==> config.mk <==
export PLATFORM = ihp-sg13g2
export DESIGN_NAME = cache_tag_lru
export DESIGN_NICKNAME = d
export VERILOG_FILES = /design/src/rtl/cache_tag_lru.sv
export SDC_FILE = /design/constraint.sdc
export NUM_CORES = 1
export LEC_CHECK = 0
export BUFFER_PORTS_ARGS = -buffer_cell sg13g2_buf_2
export CAP_MARGIN = 20
export CORE_ASPECT_RATIO = 1.1
export CORE_MARGIN = 22
export CORE_UTILIZATION = 45
export CTS_CLUSTER_SIZE = 8
export DETAILED_ROUTE_END_ITERATION = 8
export HOLD_SLACK_MARGIN = 0.06
export PLACE_DENSITY = 0.71
export RECOVER_POWER = 25
export SYNTH_ARGS = -nofsm -noshare
export SYNTH_HDL_FRONTEND = slang
export SYNTH_SLANG_ARGS = --single-unit
==> constraint.sdc <==
create_clock -name clock -period 4.65 [get_ports clock]
set_input_delay 0.465 -clock clock [delete_from_list [all_inputs] [get_ports clock]]
set_output_delay 0.465 -clock clock [all_outputs]
set_load 0.1 [all_outputs]
==> src/rtl/cache_tag_lru.sv <==
// cache_tag_lru: tag/valid/age store for a 4-way fully associative cache.
// Define CACHE_DIRTY_EN to add per-way dirty bits and the victimDirty output.
module cache_tag_lru #(
  parameter int ADDR_W = 7,
  parameter int WAYS   = 4
) (
  input  logic              clock,
  input  logic              reset,
  input  logic [ADDR_W-1:0] address,
  input  logic              access,
  input  logic              wren,
  input  logic              flush,
  output logic [WAYS-1:0]   hit,
  output logic [WAYS-1:0]   valido,
  output logic [WAYS-1:0]   lruBit,
  output logic [ADDR_W-1:0] victimTag,
`ifdef CACHE_DIRTY_EN
  output logic              victimDirty,
`endif
  output logic              busy
);

  localparam logic [0:0] S_IDLE  = 1'b0;
  localparam logic [0:0] S_FLUSH = 1'b1;

  logic [ADDR_W-1:0] r_tag [WAYS];
  logic [1:0]        r_age [WAYS];
  logic [WAYS-1:0]   r_valid;
  logic [0:0]        r_state;
  logic [1:0]        r_fc;

  logic [WAYS-1:0]   w_match;
  logic [WAYS-1:0]   w_lru;
  logic [ADDR_W-1:0] w_vtag;
  logic [1:0]        w_sel;
  logic              w_sel_hit;
  logic [1:0]        w_sel_age;
  logic              w_busy;

  assign w_busy    = (r_state == S_FLUSH);
  assign w_sel_hit = |w_match;
  assign w_sel_age = r_age[w_sel];

  always_comb begin
    w_match = '0;
    w_lru   = '0;
    w_vtag  = '0;
    for (int i = 0; i < WAYS; i++) begin
      w_match[i] = r_valid[i] && (r_tag[i] == address);
      w_lru[i]   = (r_age[i] == 2'(WAYS-1));
    end
    for (int i = 0; i < WAYS; i++) begin
      if (r_age[i] == 2'(WAYS-1))
        w_vtag = r_tag[i];
    end
  end

  // Later loops override earlier ones: hit beats invalid beats LRU,
  // and descending order makes the lowest index win inside each rank.
  always_comb begin
    w_sel = '0;
    for (int i = WAYS-1; i >= 0; i--)
      if (w_lru[i]) w_sel = 2'(i);
    for (int i = WAYS-1; i >= 0; i--)
      if (!r_valid[i]) w_sel = 2'(i);
    for (int i = WAYS-1; i >= 0; i--)
      if (w_match[i]) w_sel = 2'(i);
  end

  always_ff @(posedge clock) begin
    if (reset) begin
      r_state <= S_IDLE;
      r_fc    <= '0;
      r_valid <= '0;
      for (int i = 0; i < WAYS; i++) begin
        r_tag[i] <= '0;
        r_age[i] <= 2'(WAYS-1-i);
      end
    end else begin
      unique case (r_state)
        S_IDLE: begin
          if (flush) begin
            r_state <= S_FLUSH;
            r_fc    <= '0;
          end else if (access) begin
            r_tag[w_sel]   <= address;
            r_valid[w_sel] <= 1'b1;
            for (int j = 0; j < WAYS; j++) begin
              if (2'(j) == w_sel)
                r_age[j] <= 2'd0;
              else if (r_age[j] < w_sel_age)
                r_age[j] <= r_age[j] + 2'd1;
            end
          end
        end
        S_FLUSH: begin
          r_valid[r_fc] <= 1'b0;
          r_fc          <= r_fc + 2'd1;
          if (r_fc == 2'(WAYS-1))
            r_state <= S_IDLE;
        end
        default: r_state <= S_IDLE;
      endcase
    end
  end

`ifdef CACHE_DIRTY_EN
  logic [WAYS-1:0] r_dirty;

  always_ff @(posedge clock) begin
    if (reset) begin
      r_dirty <= '0;
    end else if (w_busy) begin
      r_dirty[r_fc] <= 1'b0;
    end else if (!flush && access) begin
      r_dirty[w_sel] <= wren | (w_sel_hit & r_dirty[w_sel]);
    end
  end

  assign victimDirty = |(w_lru & r_dirty);
`else
  logic w_unused_wren;
  assign w_unused_wren = wren;
`endif

  assign hit       = w_busy ? '0 : w_match;
  assign valido    = r_valid;
  assign lruBit    = w_lru;
  assign victimTag = w_vtag;
  assign busy      = w_busy;

endmodule

==> impl_metrics.toml, run 1 <==
[grt]
grt_pass1_wl_um = 15700
grt_use_total = 0.0648
grt_overflow = 0
antenna_found_initial = 0
grt_max_degree = 9
grt_pass1_vias = 2443

[synth]
yosys_warnings = 1
yosysSeqAreaShare = 0.431
yosysTopAreaCell = "dfrbpq_1"
syn_inst = 316
syn_avg_cell_area_um2 = 15.5
synth_seq_cells = 43
ys_types = 31
synth_top_area_frac = 0.431
yosys-top-cells-area = "dfrbpq_1, nand2_1, mux2_1"
synth_area_mm2 = 0.00489

[timing]
drv_fanout = 0
final-hold-violation-count = 0
rsz0062_at_grt = "no"
slew_headroom = 0.795
setup_viol = 0
finalCritPeriodShare = 0.492
setup_tns_ns = 0
period_needed_ns = 2.29
skew_ns = 0.00838
clock.fmax_mhz = 437
slew_violations = 0
tightest_slew_ns = 0.514

[clock_network]
clock_sinks = 43
post_cts_resized = 0
tritoncts = "built"
h-tree-depth = 3
cts_setup_buffers = 0
cts_root_buf = "buf_4"
cts.clk_slew.worst_paths_ns = 0.05
cts_buffers = 9
clk_latency_ns = 0.23
hold_buffers = 0
clk_path_buf_depth = 2

[worst_setup_path]
path_class = "in2reg"
critPathArrivalTime_ns = 2.40
critical_path_required_ns = 4.76
crit_path_max_fanout = 8
worst_setup_path_start_kind = "input port"
end_kind = "register"
timing.rr.start = "r_age[2][0]$_SDFFCE_PN1P_"
crit_path_start = "address[0]"

[route]
drt_iter0_drc = 202
vias = 2418
viasPerCell = 6.09
drt_wl_total_um = 9760
wire_per_inst_um = 24.6
ant_nets = 0
firstDrtPassIters = 4
drc = 0

[final_layout]
fillers = 651
multiInputGateArea_mm2 = 0.00246
layout-drive-gt1-share = 0.0756
syn_to_final_growth_pct = 12.5
fin_nets = 406
ff_latch_area_mm2 = 0.00211
final_area_mm2 = 0.00550
layout_common_cells = "dfrbpq_1, tiehi, nand2_1"
n_antenna_cell = 0

[placed_design]
place_congestion = 0.484
dpl-instance-area_mm2 = 0.00537
portBuffers = 30
hpwl_um = 7590

[floorplanning]
rows = 28
start_util = 0.468
fp.dieW_um = 143
fp.dieH_um = 153
taps = 0
core_area_mm2 = 0.0105
die_area_mm2 = 0.0220
num_io_pins = 32

[pwr]
cellLeakagePower_nw = 321
vdd.ir_drop.worst_mv = 1.20
p_per_area_mw_per_mm2 = 141

[hold_path]
hp-start = "r_tag[0][1]$_SDFFCE_PN0P_"
min_path_type = "reg2reg"

[run_status]
status = "complete, no violations"

[flow_run]
drv_cap = 0
## logic make-up after synthesis
kind of cell	Yosys count	synth area share
compound gates	68	0.143
other cells	1	0.00148
mux	15	0.0556
flops	43	0.431
buf+inv	39	0.0656
simple gates	122	0.221
xor+xnor	28	0.0831
## power by group
part | internal (mW) | switching, mW
logic | 0.0264 | 0.0729
clock network | 0.0744 | 0.0870
registers | 0.507 | 0.00668
## metal layers
metal	GRT usage	up-vias	routed length [um]
Metal1	-	1265	-
Metal2	0.168	1074	4860
Metal3	0.0984	73	4370
Metal4	0.000419	6	444
Metal5	0	-	86
## cell usage after synthesis
library cell / count
nand2b_1: 1
buf_4: 4
and4_1: 4
inv_1: 17
or2_1: 1
nand2_1: 38
buf_8: 2
nor2b_1: 10
buf_1: 11
and2_1: 6
a21o_1: 2
nor4_2: 1
a22oi_1: 17
nand4_1: 12
nor3_1: 9
buf_2: 4
tiehi: 1
mux2_1: 15
and3_1: 2
a221oi_1: 8
a21oi_1: 25
dfrbpq_1: 43
nand3b_1: 1
nor4_1: 6
nor2_1: 21
xor2_1: 14
or3_1: 1
nand3_1: 9
inv_2: 1
o21ai_1: 16
xnor2_1: 14
## through the flow
step            util  instances  setup slack (ns)  power [mW]  hold slack (ns)
2_1_floorplan      -        358              2.23       0.597            0.290
3_3_place_gp   0.513        383              2.25       0.618            0.306
3_5_place_dp   0.513        383              2.22       0.619            0.311
4_1_cts        0.528        397              2.47       0.782            0.324
5_1_grt        0.526        397              2.25       0.803            0.350
6_report       0.526        397              2.36       0.774            0.321
## state kept, by name, indices dropped and copies added, names as in the netlist
| signal | cells |
|---|---|
| r_age | 8 |
| r_tag | 28 |
| busy | 1 |
| r_fc | 2 |
| valido | 4 |
## worst paths after layout
check	end	slack (ns)	cells past startpoint
hold / removal	r_tag[0][1]$_SDFFCE_PN0P_	0.32	2
setup reg to reg	r_tag[3][3]$_DFFE_PP_	2.51	9
setup / recovery	r_tag[3][3]$_DFFE_PP_	2.36	10
hold reg to reg	r_tag[0][1]$_SDFFCE_PN0P_	0.32	2
## cell type report
type                    count  area share
clock buffers               9      0.0237
repair buffers             46      0.0669
tie cells                  43      0.0567
multi-input cells         233       0.447
flip-flops and latches     43       0.383
clock inverters             5     0.00495
inverters                  18      0.0181
## critical path: stages
cell and delay [ns]:
buf_1 0.20, xor2_1 0.13, nor4_1 0.21, a22oi_1 0.16, a221oi_1 0.47, buf_1 0.28, nand3_1 0.16, buf_1 0.19
nand2_1 0.08, a21oi_1 0.07
Note: power is estimated with default switching activity, not from simulation.
==> run 2: changes to the inputs <==
ABC_AREA = 1   (was default)
clock period = 2.26 ns   (was 4.65 ns; I/O delays follow)
==> run 2 against run 1 <==
Sequential power increased by 110%. Sequential share of layout area shrank 1.6 points. Wire length up 7.3%. Design area is 4.4% higher. Synthesized cell count rose by 19%. Final cell count increased by 19%. Clock-buffer cell count stayed put. Setup slack got worse by 2.1 ns. Area after synthesis increased by 1.7%. Critical endpoint is now r_tag[1][6]$_SDFFCE_PN0P_. Highest routed layer unchanged.
==> impl_metrics.toml, run 2 <==
[pwr]
p_sw_uw = 352
pwr-share-seq = 0.662
cellLeakagePower_nw = 335
clock_power_share = 0.206
p_int_mw = 1.25
p_comb_frac = 0.132
finalPower_mw = 1.61
sw_frac_of_total = 0.219
vdd.ir_drop.worst_mv = 2.33
p_per_area_mw_per_mm2 = 280

[worst_setup_path]
critPathArrivalTime_ns = 2.07
worst_setup_path_start_kind = "register"
crit_path_max_fanout = 8
end_kind = "register"
critical_path_required_ns = 2.36
crit_path_start = "r_age[2][1]$_SDFFCE_PN0P_"
timing.rr.start = "r_age[2][1]$_SDFFCE_PN0P_"
path_class = "reg2reg"

[final_layout]
multiInputGateArea_mm2 = 0.00256
n_antenna_cell = 0
syn_to_final_growth_pct = 15.3
largest-register = "r_tag"
ff_latch_area_mm2 = 0.00211
layout_common_cells = "nand2_1, o21ai_1, inv_1"
fillers = 689
fin_util = 0.525
final_common_cell = "nand2_1"
fin_nets = 480
layout-drive-gt1-share = 0.115
largest_reg_flops = 28

[synth]
synth_simple_gate_area_frac = 0.303
synth_top_area_frac = 0.423
ys_types = 27
synth_most_common_cell = "nand2_1"
syn_inst = 377
synth_area_mm2 = 0.00498
yosys_warnings = 1
synth_xor_area_frac = 0.0437
synth_ff_type = "dfrbpq_1"
yosys-top-cells-count = "nand2_1, o21ai_1, inv_1, dfrbpq_1, nor2_1"
yosys-top-cells-area = "dfrbpq_1, nand2_1, o21ai_1"
muxShareOfSynthArea = 0
synth_compound_area_frac = 0.169
yosysSeqAreaShare = 0.423
syn_avg_cell_area_um2 = 13.2
synth_seq_cells = 43
yosysTopAreaCell = "dfrbpq_1"
synth_comb_area_leader = "simple AND/OR/NAND/NOR gates"

[floorplanning]
taps = 0
num_io_pins = 32
rows = 29
start_util = 0.455
die_area_mm2 = 0.0223
core_area_mm2 = 0.0109
fp.dieW_um = 144
fp.dieH_um = 154

[hold_path]
hp-start = "flush"
min_path_type = "in2reg"

[route]
vias = 2748
viasPerCell = 5.83
drc = 0
wire_per_inst_um = 22.2
drt_wl_total_um = 10500
drt_iter0_drc = 165
ant_nets = 0
firstDrtPassIters = 5

[clock_network]
post_cts_resized = 0
cts.clk_slew.worst_paths_ns = 0.04
cts_setup_buffers = 0
clock_sinks = 43
cts_buffers = 9
cts_root_buf = "buf_4"
clk_latency_ns = 0.24
hold_buffers = 0
h-tree-depth = 3
clk_path_buf_depth = 2
tritoncts = "built"

[run_status]
status = "complete, no violations"

[placed_design]
post-place-ws_ns = 0.390
hpwl_um = 8330
place_congestion = 0.481
portBuffers = 30

[flow_run]
drv_cap = 0

[grt]
grt_use_total = 0.0659
antenna_found_initial = 0
grt_pass1_wl_um = 16300
grt_pass1_vias = 2623
grt_max_degree = 9
grt_overflow = 0

[timing]
period_needed_ns = 1.97
rsz0062_at_grt = "no"
drv_fanout = 0
tightest_slew_ns = 0.428
setup_tns_ns = 0
worst_slack_ns = 0.292
setup_viol = 0
slew_violations = 0
slew_headroom = 0.829
finalCritPeriodShare = 0.871
whs_ns = 0.171
final-hold-violation-count = 0
skew_ns = 0.00467
clock.fmax_mhz = 508
-- run 2: changes by cell type in the layout (fill, tap and decap cells not counted), moves of 8 or more --
cell,change
a22oi_1,-13
mux2_1,-15
inv_1,+28
nand2_2,+16
nand2_1,+37
o21ai_1,+35
nand3_1,+13
xor2_1,-8
nand4_1,-8
nor2_1,+18
-- run 2: cell type report --
class	instances	share of cell area
Tie cell	43	0.0543
Inverter	47	0.0452
Timing Repair Buffer	43	0.0607
Multi-Input combinational cell	281	0.445
Sequential cell	43	0.367
Clock inverter	5	0.00474
Clock buffer	9	0.0227
-- run 2: worst paths after layout --
check / end / slack (ns) / depth (start not counted)
max: r_tag[1][6]$_SDFFCE_PN0P_ / 0.29 / 14
min: busy$_SDFF_PP0_ / 0.17 / 3
max reg2reg: r_tag[1][6]$_SDFFCE_PN0P_ / 0.29 / 14
min reg2reg: r_tag[3][2]$_DFFE_PP_ / 0.31 / 2
-- run 2: power by group through the flow --
stage | Combinational, mW | Clock, mW | Sequential (mW)
floorplan | 0.147 | 0 | 1.08
global placement | 0.210 | 0 | 1.08
detailed placement | 0.213 | 0 | 1.08
CTS | 0.213 | 0.339 | 1.06
global route | 0.234 | 0.372 | 1.06
finish | 0.212 | 0.330 | 1.06
-- run 2: critical path, stage by stage, from the launching register on --
cell and delay, ns:
dfrbpq_1 0.22, nand2_1 0.15, buf_1 0.20, a21oi_1 0.12, o21ai_1 0.07, nand2_1 0.04, nor2b_1 0.03, nor2b_1 0.17
inv_2 0.10, nand3_1 0.06, nor2_1 0.05, nor2_1 0.32, buf_1 0.20, nand2_1 0.07, o21ai_1 0.05
-- run 2: cell families after synthesis --
logic type | count (synthesis)
simple gates | 179
flops | 43
other cells | 1
compound gates | 87
xor+xnor | 15
buf+inv | 52
-- run 2: per-layer routing --
metal | share of wire | wire, um | GRT usage
Metal5 | 0.00029 | 3 | 0
Metal4 | 0.054 | 563 | 0.00105
Metal3 | 0.43 | 4540 | 0.0964
Metal2 | 0.51 | 5360 | 0.177
-- run 2: stage by stage --
stage	cells	cell area [um^2]
floorplan	419	5280
global placement	457	5610
detailed placement	457	5610
CTS	471	5770
global route	471	5740
finish	471	5740
